$ cat src/rtl/router_pkt_fifo.sv
// Packet-aware router output-channel FIFO: tags header words, tracks the bytes left in the packet
// being read, and reports level, almost-full and sticky overflow/underflow flags.
module router_pkt_fifo #(
  parameter int unsigned DATA_W    = 8,
  parameter int unsigned DEPTH     = 16,
  parameter int unsigned AF_THRESH = 14,
  parameter int unsigned LEN_LSB   = 2
) (
  input  logic                        clock,
  input  logic                        resetn,
  input  logic                        soft_reset,
  input  logic                        write_enb,
  input  logic                        read_enb,
  input  logic                        lfd_state,
  input  logic [DATA_W-1:0]           data_in,
  output logic [DATA_W-1:0]           data_out,
  output logic                        data_valid,
  output logic                        full,
  output logic                        empty,
  output logic                        almost_full,
  output logic [$clog2(DEPTH):0]      level,
  output logic [DATA_W-LEN_LSB:0]     pkt_rem,
  output logic                        pkt_done,
  output logic                        wr_err,
  output logic                        rd_err
);

  localparam int unsigned AW = $clog2(DEPTH);
  localparam int unsigned PW = AW + 1;
  localparam int unsigned LW = DATA_W - LEN_LSB;
  localparam int unsigned RW = LW + 1;

  logic [DATA_W:0]   mem_q [DEPTH];
  logic [PW-1:0]     wr_ptr_q, wr_ptr_d;
  logic [PW-1:0]     rd_ptr_q, rd_ptr_d;
  logic [PW-1:0]     level_q, level_d;
  logic              lfd_q, lfd_d;
  logic [DATA_W-1:0] data_out_q, data_out_d;
  logic              data_valid_q, data_valid_d;
  logic [RW-1:0]     pkt_rem_q, pkt_rem_d;
  logic              pkt_done_q, pkt_done_d;
  logic              wr_err_q, wr_err_d;
  logic              rd_err_q, rd_err_d;

  logic              full_c, empty_c, wr_acc, rd_acc;
  logic [DATA_W:0]   rd_word;
  logic [LW-1:0]     hdr_len;

  // Extra pointer MSB distinguishes full from empty when the low bits match.
  assign full_c  = (wr_ptr_q[AW] != rd_ptr_q[AW]) && (wr_ptr_q[AW-1:0] == rd_ptr_q[AW-1:0]);
  assign empty_c = (wr_ptr_q == rd_ptr_q);
  assign wr_acc  = write_enb && !full_c && !soft_reset;
  assign rd_acc  = read_enb && !empty_c && !soft_reset;
  assign rd_word = mem_q[rd_ptr_q[AW-1:0]];
  assign hdr_len = rd_word[DATA_W-1:LEN_LSB];

  always_comb begin
    wr_ptr_d     = wr_ptr_q;
    rd_ptr_d     = rd_ptr_q;
    level_d      = level_q;
    lfd_d        = lfd_state;
    data_out_d   = data_out_q;
    data_valid_d = 1'b0;
    pkt_rem_d    = pkt_rem_q;
    pkt_done_d   = 1'b0;
    wr_err_d     = wr_err_q | (write_enb & full_c);
    rd_err_d     = rd_err_q | (read_enb & empty_c);

    if (soft_reset) begin
      wr_ptr_d   = '0;
      rd_ptr_d   = '0;
      level_d    = '0;
      data_out_d = '0;
      pkt_rem_d  = '0;
      wr_err_d   = 1'b0;
      rd_err_d   = 1'b0;
    end else begin
      if (wr_acc) begin
        wr_ptr_d = wr_ptr_q + PW'(1);
      end
      if (rd_acc) begin
        rd_ptr_d     = rd_ptr_q + PW'(1);
        data_out_d   = rd_word[DATA_W-1:0];
        data_valid_d = 1'b1;
        // Header read leaves payload plus parity outstanding.
        if (rd_word[DATA_W]) begin
          pkt_rem_d = RW'(hdr_len) + RW'(1);
        end else if (pkt_rem_q != '0) begin
          pkt_rem_d  = pkt_rem_q - RW'(1);
          pkt_done_d = (pkt_rem_q == RW'(1));
        end
      end
      case ({wr_acc, rd_acc})
        2'b10:   level_d = level_q + PW'(1);
        2'b01:   level_d = level_q - PW'(1);
        default: level_d = level_q;
      endcase
    end
  end

  always_ff @(posedge clock) begin
    if (!resetn) begin
      wr_ptr_q     <= '0;
      rd_ptr_q     <= '0;
      level_q      <= '0;
      lfd_q        <= 1'b0;
      data_out_q   <= '0;
      data_valid_q <= 1'b0;
      pkt_rem_q    <= '0;
      pkt_done_q   <= 1'b0;
      wr_err_q     <= 1'b0;
      rd_err_q     <= 1'b0;
    end else begin
      wr_ptr_q     <= wr_ptr_d;
      rd_ptr_q     <= rd_ptr_d;
      level_q      <= level_d;
      lfd_q        <= lfd_d;
      data_out_q   <= data_out_d;
      data_valid_q <= data_valid_d;
      pkt_rem_q    <= pkt_rem_d;
      pkt_done_q   <= pkt_done_d;
      wr_err_q     <= wr_err_d;
      rd_err_q     <= rd_err_d;
    end
  end

  // Storage carries the header tag in the extra top bit; contents need no reset.
  always_ff @(posedge clock) begin
    if (resetn && wr_acc) begin
      mem_q[wr_ptr_q[AW-1:0]] <= {lfd_q, data_in};
    end
  end

  assign data_out    = data_out_q;
  assign data_valid  = data_valid_q;
  assign full        = full_c;
  assign empty       = empty_c;
  assign almost_full = (level_q >= PW'(AF_THRESH));
  assign level       = level_q;
  assign pkt_rem     = pkt_rem_q;
  assign pkt_done    = pkt_done_q;
  assign wr_err      = wr_err_q;
  assign rd_err      = rd_err_q;

endmodule

$ cat config.mk
export PLATFORM = ihp-sg13g2
export DESIGN_NAME = router_pkt_fifo
export DESIGN_NICKNAME = d
export VERILOG_FILES = /design/src/rtl/router_pkt_fifo.sv
export SDC_FILE = /design/constraint.sdc
export NUM_CORES = 1
export LEC_CHECK = 0
export BUFFER_PORTS_ARGS = -buffer_cell sg13g2_buf_2
export CORE_MARGIN = 17
export CORE_UTILIZATION = 55
export CTS_BUF_LIST = sg13g2_buf_8
export CTS_CLUSTER_DIAMETER = 80
export DETAILED_ROUTE_END_ITERATION = 10
export HOLD_SLACK_MARGIN = 0.08
export MAX_ROUTING_LAYER = Metal4
export PLACE_DENSITY_LB_ADDON = 0.08
export SLEW_MARGIN = 15
export SYNTH_ARGS = -nofsm -noshare
export SYNTH_HDL_FRONTEND = slang
export SYNTH_SLANG_ARGS = --single-unit
$ cat constraint.sdc
create_clock -name clock -period 2.1 [get_ports clock]
set_clock_uncertainty 0.15 [all_clocks]
set_input_delay 0.315 -clock clock [delete_from_list [all_inputs] [get_ports clock]]
set_output_delay 0.315 -clock clock [all_outputs]
set_load 0.05 [all_outputs]
# ---- Word level (Yosys, flattened, before mapping)
# Memories as Yosys holds them, arrays and structs flattened. A register that Yosys moved wholly into a read port is not among the register bits.
# Index checks and enable logic that the tools add are counted.
dict set report totals {
  reg_bits 35
  mem_count 1
  ram_bits 144
  wordCells 54
}
dict set report classes {
  n_reduce_logical 15
  bitwise 7
  eq_ne 6
  add_sub_neg 6
  muxes 8
  n_lt_le_gt_ge 1
}
# memory depth word_bits read_ports rd_clocked_by_memory_dff write_ports line_no
set mem_list {}
lappend mem_list {mem_q 16 9 1 1 1 33} ;# logic [DATA_W:0] mem_q [DEPTH];
# operator n
set ops {}
lappend ops {{5-bit by 1-bit adder with 5-bit output, second input constant} 3}
lappend ops {{7-bit two-way mux} 2}
lappend ops {{5-bit case mux with 2 select lines} 1}
lappend ops {{4-bit two-way mux} 2}
lappend ops {{6-bit by 1-bit adder with 7-bit output, second input constant} 1}
lappend ops {{7-bit by 1-bit equality test with 1-bit output, second input constant} 1}
lappend ops {{7-bit nonzero test} 1}
lappend ops {{7-bit by 1-bit subtractor with 7-bit output, second input constant} 1}
lappend ops {{1-bit logical AND} 6}
lappend ops {{5-bit equality test} 1}
lappend ops {{5-bit by 4-bit greater-or-equal comparator with 1-bit output, second input constant} 1}
lappend ops {{5-bit OR reduction} 1}
lappend ops {{5-bit by 1-bit subtractor with 5-bit output, second input constant} 1}
lappend ops {{4-bit equality test} 1}
lappend ops {{2-bit nonzero test} 2}
lappend ops {{1-bit logical NOT} 3}
lappend ops {{1-bit two-way mux} 3}
lappend ops {{1-bit inverter} 3}
lappend ops {{1-bit AND} 2}
lappend ops {{2-bit by 1-bit equality test with 1-bit output, second input constant} 1}
lappend ops {{2-bit equality test, second input constant} 1}
lappend ops {{1-bit bitwise OR} 2}
lappend ops {{2-bit AND reduction} 1}
lappend ops {{2-bit OR reduction} 1}
lappend ops {{1-bit inequality test} 1}

# ---- Logic depth before layout (Yosys ltp)
# Gate-level depths: netlist of the first run.
dict set report depth {
  depth_word 8
  mapped_depth 10
  ltp_nobuf 7
}

# ---- Worst setup path before layout of the first run
# OpenSTA, ideal clock, no wires.
dict set report synth_path {
  path_type {register to register}
  from {register wr_ptr_q[0]}
  to {memory mem_q[4][8] in the netlist's numbering}
  setup_ns 0.122
  arrival_time_ns 1.256
  path_slack_ns 0.572
  required_ns 1.828
  path_stages_with_launch 11
  period_less_slack_ns 1.528
  cell_sequence {dfrbpq_1 buf_8 xnor2_1 nand4_1 o21ai_1 buf_8 nor2_2 and3_2 nand2_2 buf_8 mux2_1}
}
dict set report synth_between {
  elab_chain_cells 8
}
# item line_no
set synth_rtl {}
lappend synth_rtl {{from (decl)} 34} ;# logic [PW-1:0] wr_ptr_q, wr_ptr_d;
lappend synth_rtl {{from (signal assigned)} 114} ;# wr_ptr_q <= wr_ptr_d;
lappend synth_rtl {{4-bit equality test} 50} ;# assign full_c = (wr_ptr_q[AW] != rd_ptr_q[AW]) && (wr_ptr_q[AW-1:0] == rd_ptr_q[AW-1:0]);
lappend synth_rtl {{1-bit logical AND} 50}
lappend synth_rtl {{1-bit logical NOT} 52} ;# assign wr_acc = write_enb && !full_c && !soft_reset;
lappend synth_rtl {{1-bit logical AND (2 in a row)} 52}
lappend synth_rtl {{1-bit logical AND} 129} ;# if (resetn && wr_acc) begin
lappend synth_rtl {{1-bit two-way mux} 129}
lappend synth_rtl {{1-bit two-way mux (not written as such)} 130} ;# mem_q[wr_ptr_q[AW-1:0]] <= {lfd_q, data_in};
lappend synth_rtl {{to (decl)} 33}
# Several ways; a longest one is shown, not always the timed one.

# ---- Final worst setup path of the first run
dict set report layout_path {
  from {register rd_ptr_q[0]}
  to {memory mem_q[13][1] in the netlist's numbering}
}
dict set report layout_between {
  elab_chain_cells 8
}
# item line_no
set layout_rtl {}
lappend layout_rtl {{from (decl)} 35} ;# logic [PW-1:0] rd_ptr_q, rd_ptr_d;
lappend layout_rtl {{from (signal assigned)} 115} ;# rd_ptr_q <= rd_ptr_d;
lappend layout_rtl {{4-bit equality test} 50}
lappend layout_rtl {{1-bit logical AND} 50}
lappend layout_rtl {{1-bit logical NOT} 52}
lappend layout_rtl {{1-bit logical AND (2 in a row)} 52}
lappend layout_rtl {{1-bit logical AND} 129}
lappend layout_rtl {{1-bit two-way mux} 129}
lappend layout_rtl {{1-bit two-way mux (not written as such)} 130}
# No other way between the ends.

==> impl_metrics.json, run 1 <==
{
  "insertion_delay_ps": 300,
  "route.metal3.wl_um": 12400,
  "die_area_mm2": 0.0420,
  "multi_input_area_mm2": 0.00620,
  "htree_num_levels": 5,
  "period_share": 0.922,
  "status": "finished with violations",
  "wl_metal4_um": 241,
  "hold_path.class": "input pin to flop",
  "io-pin-count": 41,
  "rsz0062_at_grt": "no",
  "yosysTopAreaCell": "dfrbpq_1",
  "grt_start_max_net_pins": 17,
  "first_global_vias": 5934,
  "avgSynthCellArea_um2": 24.7,
  "ys_types": 36,
  "p_comb_frac": 0.048,
  "drt-pass1-iter-count": 4,
  "route.antenna.remaining_nets": 0,
  "synthCells": 650,
  "max-vdd-ir-drop_mv": 3.59,
  "worstSetupPathType": "flop to flop",
  "drc": 0,
  "synth_comb_area_leader": "multiplexers",
  "fmax_mhz": 517,
  "holdPathStages": 2,
  "antenna_cells": 0,
  "cts_setup_buffers": 0,
  "die_y_um": 205,
  "synth_mux_area_frac": 0.260,
  "clock-sinks": 183,
  "seq_power_share": 0.612,
  "dp_hpwl_um": 19700,
  "rr_worst_depth": 7,
  "synth_compound_area_frac": 0.0247,
  "die_w_um": 205,
  "synthFlopType": "dfrbpq_1",
  "initial_core_util": 0.567,
  "final-setup-viol-count": 0,
  "wl_per_cell_um": 28.1,
  "fillCellCount": 1265,
  "worstPathRequired_ps": 2130,
  "area_growth_pct": 17.6,
  "worst_pin_slew_ps": 647,
  "clk_path_buf_depth": 3,
  "critPathMaxFanout": 6,
  "synth_area_mm2": 0.0161,
  "area.sequential_mm2": 0.00896,
  "nWellTaps": 0,
  "grt_antenna_before_repair": 0,
  "synth_area_leaders": "dfrbpq_1, mux2_1, mux4_1",
  "crit_arrival_ps": 1970,
  "slew_viol_final": 0,
  "cts.reportedPaths.clkPinSlew_ps": 30,
  "ys_warn_count": 1,
  "violations": "fanout limit",
  "ys_ff_latch": 183,
  "critPathLaunchType": "flop",
  "power.switching_mw": 1.23,
  "period_minus_slack_ps": 1940,
  "end_kind": "flop",
  "vias": 5346,
  "netlist.area_leader.share": 0.558,
  "hold_violations": 0,
  "cellLeakagePower_nw": 718,
  "drive_above_1_share": 0.134,
  "drv_fanout": 1,
  "cts_buffers": 49,
  "synth_most_common_cell": "dfrbpq_1",
  "drt_wl_total_um": 26300,
  "overflow": 0,
  "wl_metal2_um": 13700,
  "synth-xor-area-share": 0.0244,
  "synth_simple_gate_area_share": 0.0773,
  "seq_area_frac_synth": 0.558,
  "grt_usage": 0.119,
  "synth_common_cells": "dfrbpq_1, mux2_1, mux4_1, nor2_1, buf_1",
  "grt_pass1_wl_um": 41100,
  "powerDensity_mw_per_mm2": 422,
  "finalPower_mw": 7.97,
  "nets": 943,
  "placed_cell_area_mm2": 0.0175,
  "tns_ps": 0,
  "floorplan.core_area_mm2": 0.0283,
  "rows": 44,
  "relSlewSlack": 0.742,
  "clockPowerShare": 0.340,
  "switching_share": 0.154,
  "tritoncts": "built",
  "p_int_mw": 6.74,
  "drt_iter0_drc": 173,
  "final_cell_area_mm2": 0.0189,
  "root_buffer": "buf_8",
  "gp_congestion": 0.553,
  "routed_via_density": 5.71,
  "drv_cap": 0,
  "port_buffers": 40
}
[per-stage QoR]
step	std cells	util	hold slack, ps	setup slack, ps
floorplan	832	-	148	572
global placement	870	0.619	124	192
detailed placement	870	0.619	138	156
CTS	936	0.666	98.6	144
global route	936	0.666	95.9	37.6
finish	936	0.666	112	165
[placed cells by master, fill, tap and decap left out, types with 13 or more instances in the layout]
cell,instances
a21oi_1,20
buf_1,43
buf_2,52
buf_8,58
dfrbpq_1,183
inv_1,13
mux2_1,146
mux4_1,40
nand2_1,27
nand2b_1,15
nand3_1,14
nor2_1,34
tiehi,183
xnor2_1,18
[power by group through the flow]
stage,logic (mW),registers (mW),clock network (mW)
after floorplan,0.282,4.92,0
after global placement,0.361,4.92,0
after detailed placement,0.365,4.92,0
after CTS,0.377,4.88,2.74
after global routing,0.417,4.88,2.91
final,0.381,4.88,2.71
[per-layer routing]
layer | vias up | track usage | part of all wire
Metal1 | 2873 | - | -
Metal5 | - | - | 0
Metal4 | 0 | 0 | 0.0091
Metal2 | 2434 | 0.202 | 0.52
Metal3 | 39 | 0.146 | 0.47
[repair_timing]
| action | CTS | global route |
|---|---|---|
| hold buffers | 8 | 0 |
| gates resized for setup | 0 | 0 |
| endpoints found under the hold margin | 8 | 0 |
[cell type report]
| class | instances | area share |
|---|---|---|
| Sequential cell | 183 | 0.475 |
| Timing Repair Buffer | 114 | 0.0612 |
| Inverter | 4 | 0.00115 |
| Clock buffer | 49 | 0.0612 |
| Multi-Input combinational cell | 394 | 0.329 |
| Clock inverter | 9 | 0.00259 |
| Tie cell | 183 | 0.0704 |
[path summary, 6_finish.rpt]
path,from,to,slack [ps]
worst min register to register,wr_err,wr_err,140
worst min-delay path,data_in[2],mem_q[11][2],110
worst max register to register,rd_ptr_q[0],mem_q[13][1],160
worst max-delay path,rd_ptr_q[0],mem_q[13][1],160
[kinds of logic after synthesis]
logic type / after synthesis
AOI/OAI and AO/OA: 41
muxes: 186
other: 1
buffers and inverters: 72
and+or+nand+nor: 140
DFF: 183
xor gates and xnor gates: 27
[sequential cells by signal, summed over array words and instances, names as in the netlist, 5 cells and up, named ones only]
register / cells
data_out: 8
wr_ptr_q: 5
mem_q: 144
rd_ptr_q: 5
pkt_rem: 7
level: 5
[worst max-delay path: stages (launching register included)]
cell	delay [ps]
dfrbpq_1	220
xnor2_1	150
nand4_1	90
o21ai_1	130
nor2_2	140
nand4_1	570
buf_8	220
mux2_1	140
No activity file was read; power rests on OpenSTA's default activity.
==> run 2, diff against run 1 <==
- REMOVE_ABC_BUFFERS: unset -> 1
- clock period: 2.1 -> 2 ns (I/O delays scaled with it)
==> impl_metrics.json, run 2 (synthesis gave the netlist of run 1 again) <==
{
  "placed_cell_area_mm2": 0.0176,
  "wl_per_cell_um": 28.2,
  "overflow": 0,
  "grt_usage": 0.121,
  "final_cell_mix": "dfrbpq_1, tiehi, mux2_1",
  "root_buffer": "buf_8",
  "hold_path.class": "input pin to flop",
  "crit_arrival_ps": 1890,
  "grt_antenna_before_repair": 0,
  "insertion_delay_ps": 300,
  "postCtsResizedCells": 0,
  "hold_violations": 0,
  "critPathMaxFanout": 8,
  "antenna_cells": 0,
  "worstPathRequired_ps": 2030,
  "gp_congestion": 0.553,
  "routed_via_density": 5.74,
  "drive_above_1_share": 0.135,
  "violations": "fanout limit",
  "worst_pin_slew_ps": 541,
  "cts_buffers": 49,
  "clock-sinks": 183,
  "fillCellCount": 1271,
  "io-pin-count": 41,
  "route.metal3.wl_um": 12200,
  "final_cell_area_mm2": 0.0189,
  "drt-pass1-iter-count": 4,
  "wl_metal4_um": 268,
  "period_share": 0.931,
  "die_y_um": 205,
  "cts.reportedPaths.clkPinSlew_ps": 30,
  "end_kind": "flop",
  "largest_register_ff_count": 144,
  "dp_hpwl_um": 19900,
  "status": "finished with violations",
  "area_growth_pct": 18.0,
  "grt_pass1_wl_um": 41900,
  "tritoncts": "built",
  "route.antenna.remaining_nets": 0,
  "die_area_mm2": 0.0420,
  "drt_iter0_drc": 222,
  "powerDensity_mw_per_mm2": 442,
  "port_buffers": 40,
  "worstPathCellList": "buf_1, buf_1, mux4_1, mux4_1, nand2_1, a21oi_1",
  "clk_path_buf_depth": 3,
  "highest_layer": "Metal4",
  "worst_path_largest_cell_delay_ps": 380,
  "period_minus_slack_ps": 1860,
  "slew_viol_final": 0,
  "rows": 44,
  "grt_start_max_net_pins": 17,
  "first_global_vias": 6024,
  "drc": 0,
  "worstSetupPathType": "flop to flop",
  "wl_metal2_um": 14100,
  "drv_fanout": 1,
  "critPathLaunchType": "flop",
  "cp_num_buf_inv": 2,
  "drt_wl_total_um": 26600,
  "floorplan.core_area_mm2": 0.0283,
  "rsz0062_at_grt": "no",
  "die_w_um": 205,
  "critPathSlowestCell": "buf_1",
  "max-vdd-ir-drop_mv": 6.93,
  "final-setup-viol-count": 0,
  "cellLeakagePower_nw": 712,
  "initial_core_util": 0.567,
  "htree_num_levels": 5,
  "finalPower_mw": 8.37,
  "relSlewSlack": 0.784,
  "vias": 5419,
  "drv_cap": 0,
  "nWellTaps": 0,
  "cpLargestDelayFamily": "buffers and inverters",
  "cts_setup_buffers": 0,
  "fmax_mhz": 537,
  "nets": 951
}
-- run 2: changes by cell type in the layout (fill, tap and decap cells not counted) --
cell / before / now
buf_2: 52 / 55
buf_8: 58 / 57
dlygate4sd3_1: 8 / 10
buf_1: 43 / 47
-- run 2: layout make-up --
| cell class | count | area (um^2) | area share |
|---|---|---|---|
| clock buffers | 49 | 1160 | 0.0610 |
| clock inverters | 9 | 49.0 | 0.00259 |
| multi-input cells | 394 | 6200 | 0.327 |
| repair buffers | 122 | 1220 | 0.0645 |
| flip-flops and latches | 183 | 8960 | 0.473 |
| inverters | 4 | 21.8 | 0.00115 |
| tie cells | 183 | 1330 | 0.0701 |
-- run 2: per-layer routing --
metal | vias to the layer above | global-route usage
Metal2 | 2465 | 0.213
Metal3 | 53 | 0.143
Metal1 | 2901 | -
Metal5 | - | -
Metal4 | 0 | 0
-- run 2: where the power goes --
| group | total [mW] | internal, mW | switching (mW) |
|---|---|---|---|
| registers | 5.13 | 5.09 | 0.0406 |
| logic | 0.401 | 0.191 | 0.210 |
| clock network | 2.84 | 1.81 | 1.03 |
-- run 2: worst min-delay path: stages --
cell	delay, ps
buf_2	60
nor3_1	60
xnor2_1	70
nor2_1	30
-- run 2: what timing repair did --
item / in CTS / in global routing
hold endpoints to repair: 15 / 0
hold buffers: 10 / 0
endpoints found under the setup margin: 0 / 0
-- run 2: final timing paths --
path	startpoint	end	slack (ps)	cells after the start
max	flop	data_out[0]	140	6
min	soft_reset	wr_ptr_q[2]	120	4
max reg2reg	flop	data_out[0]	140	6
min reg2reg	rd_err	rd_err	130	2
-- run 2: through the flow --
stage	TNS, ps	hold slack (ps)	worst slack [ps]	cells	util
2_1_floorplan	-4240	149	-455	764	-
3_3_place_gp	0	123	169	876	0.620
3_5_place_dp	0	124	135	876	0.620
4_1_cts	0	103	133	944	0.668
5_1_grt	0	130	27.8	944	0.668
6_report	0	119	137	944	0.668
==> run 3, diff against run 2 <==
- CORE_MARGIN: 17 -> unset
- TNS_END_PERCENT: unset -> 100
==> impl_metrics.json, run 3 (synthesis gave the netlist of run 1 again) <==
{
  "status": "finished with violations",
  "violations": "fanout limit",
  "slew_viol_final": 0,
  "gp_congestion": 0.556,
  "clock-sinks": 183,
  "nets": 952,
  "regToRegSetupSlack_ps": 110,
  "clk_path_buf_depth": 3,
  "hold_end": "wr_ptr_q[2]",
  "rr_worst_depth": 9,
  "fin_hold_ws_ps": 130,
  "routed_via_density": 5.83,
  "hold_violations": 0,
  "holdPathStages": 4,
  "grt_start_max_net_pins": 17,
  "end_kind": "flop",
  "dpl_worst_slack_ps": 110,
  "worst_path_largest_cell_delay_ps": 350,
  "cpLargestDelayFamily": "flip-flops",
  "crit_top_cell": "buf_1",
  "postCtsResizedCells": 0,
  "die_w_um": 206,
  "final_cell_mix": "dfrbpq_1, tiehi, mux2_1",
  "grt_usage": 0.120,
  "dp_hpwl_um": 19800,
  "crit_arrival_ps": 1920,
  "final_cells": 945,
  "worstPathRequired_ps": 2030,
  "grt_pass1_wl_um": 41800,
  "tritoncts": "built",
  "rsz0062_at_grt": "no",
  "largest_register_ff_count": 144,
  "worstPathCellList": "buf_1, mux4_1, a22oi_1, nand3_1, buf_1, nand4_1, xnor2_1, a221oi_1, nor2_1",
  "fmax_mhz": 529,
  "drv_cap": 0,
  "wl_per_cell_um": 28.4,
  "p_int_mw": 7.09,
  "vias": 5514,
  "clockPowerShare": 0.341,
  "grt_antenna_before_repair": 0,
  "antenna_cells": 0,
  "max-vdd-ir-drop_mv": 5.20,
  "io-pin-count": 41,
  "placed_cell_area_mm2": 0.0175,
  "critPathSlowestCell": "dfrbpq_1",
  "initial_core_util": 0.567,
  "drt_wl_total_um": 26900,
  "rows": 44,
  "final_cell_area_mm2": 0.0189,
  "powerDensity_mw_per_mm2": 443,
  "utilization": 0.669,
  "cts_buffers": 49,
  "drive_above_1_share": 0.132,
  "drt-pass1-iter-count": 4,
  "first_global_vias": 6012,
  "tns_ps": 0,
  "relSlewSlack": 0.823,
  "period_share": 0.945,
  "seq_power_share": 0.611,
  "port_buffers": 40,
  "route.antenna.remaining_nets": 0,
  "cp_num_buf_inv": 2,
  "die_area_mm2": 0.0424,
  "critPathMaxFanout": 7,
  "final-setup-viol-count": 0,
  "power.switching_mw": 1.30,
  "cts.reportedPaths.clkPinSlew_ps": 30,
  "critPathLaunchType": "flop",
  "htree_num_levels": 5,
  "finalPower_mw": 8.39,
  "area_growth_pct": 18.0,
  "nWellTaps": 0,
  "drc": 0,
  "cp.depth": 9,
  "worstHoldStart": "soft_reset",
  "dp.cells": 872,
  "r2r-end": "pkt_rem[4]",
  "period_minus_slack_ps": 1890,
  "setup_ws_ps": 110,
  "die_y_um": 206,
  "p_comb_frac": 0.048,
  "worstSetupPathType": "flop to flop",
  "fillCellCount": 1263,
  "insertion_delay_ps": 310,
  "switching_share": 0.155,
  "drt_iter0_drc": 190,
  "root_buffer": "buf_8",
  "hold_path.class": "input pin to flop",
  "floorplan.core_area_mm2": 0.0283,
  "overflow": 0,
  "cellLeakagePower_nw": 712,
  "worst_pin_slew_ps": 445,
  "drv_fanout": 1
}
==> run 3: cell count changes in the layout (fill, tap and decap cells not counted) <==
cell,previous run,this run
buf_2,55,51
buf_4,2,6
buf_1,47,49
buf_8,57,55
dlygate4sd3_1,10,11
==> run 3: power groups by stage <==
stage | Combinational, mW | Clock (mW) | Sequential (mW)
after global placement | 0.372 | 0 | 5.17
final | 0.403 | 2.86 | 5.13
after floorplan | 0.254 | 0 | 5.17
after CTS | 0.391 | 2.89 | 5.13
after global routing | 0.444 | 3.05 | 5.13
after detailed placement | 0.375 | 0 | 5.17
==> run 3: area by class of cell <==
cell class / count / area [um^2] / share of cell area
clock buffer: 49 / 1160 / 0.0610
timing repair buffer: 123 / 1230 / 0.0647
inverter: 4 / 21.8 / 0.00115
clock inverter: 9 / 49.0 / 0.00259
tie: 183 / 1330 / 0.0701
sequential: 183 / 8960 / 0.473
multi-input combinational: 394 / 6200 / 0.327
==> run 3: per-layer routing <==
metal | vias to the layer above | part of all wire | wire length [um] | GRT usage
Metal2 | 2585 | 0.53 | 14300 | 0.211
Metal1 | 2898 | - | - | -
Metal4 | 0 | 0.0075 | 201 | 0
Metal3 | 31 | 0.46 | 12300 | 0.144
Metal5 | - | 0 | 0 | -
==> run 3: how the worst max path moves through the flow <==
stage,to,slack [ps]
after floorplan,pkt_rem[5],-460
after global placement,pkt_rem[5],100
after detailed placement,pkt_rem[5],110
after CTS,pkt_rem[5],100
after global routing,pkt_rem[4],1
final,pkt_rem[4],110
==> run 3: timing repair <==
action,4_1_cts,5_1_grt
setup buffers,0,4
endpoints found under the hold margin,18,0
endpoints found under the setup margin,0,6
hold buffers,11,0
==> run 3: worst reg2reg max path, delay by kind of cell (launching register included) <==
| family | cells | stage delay (ps) |
|---|---|---|
| simple gates | 3 | 320 |
| mux | 1 | 260 |
| buf+inv | 2 | 340 |
| compound gates | 2 | 230 |
| xor+xnor | 1 | 120 |
| flops | 1 | 350 |
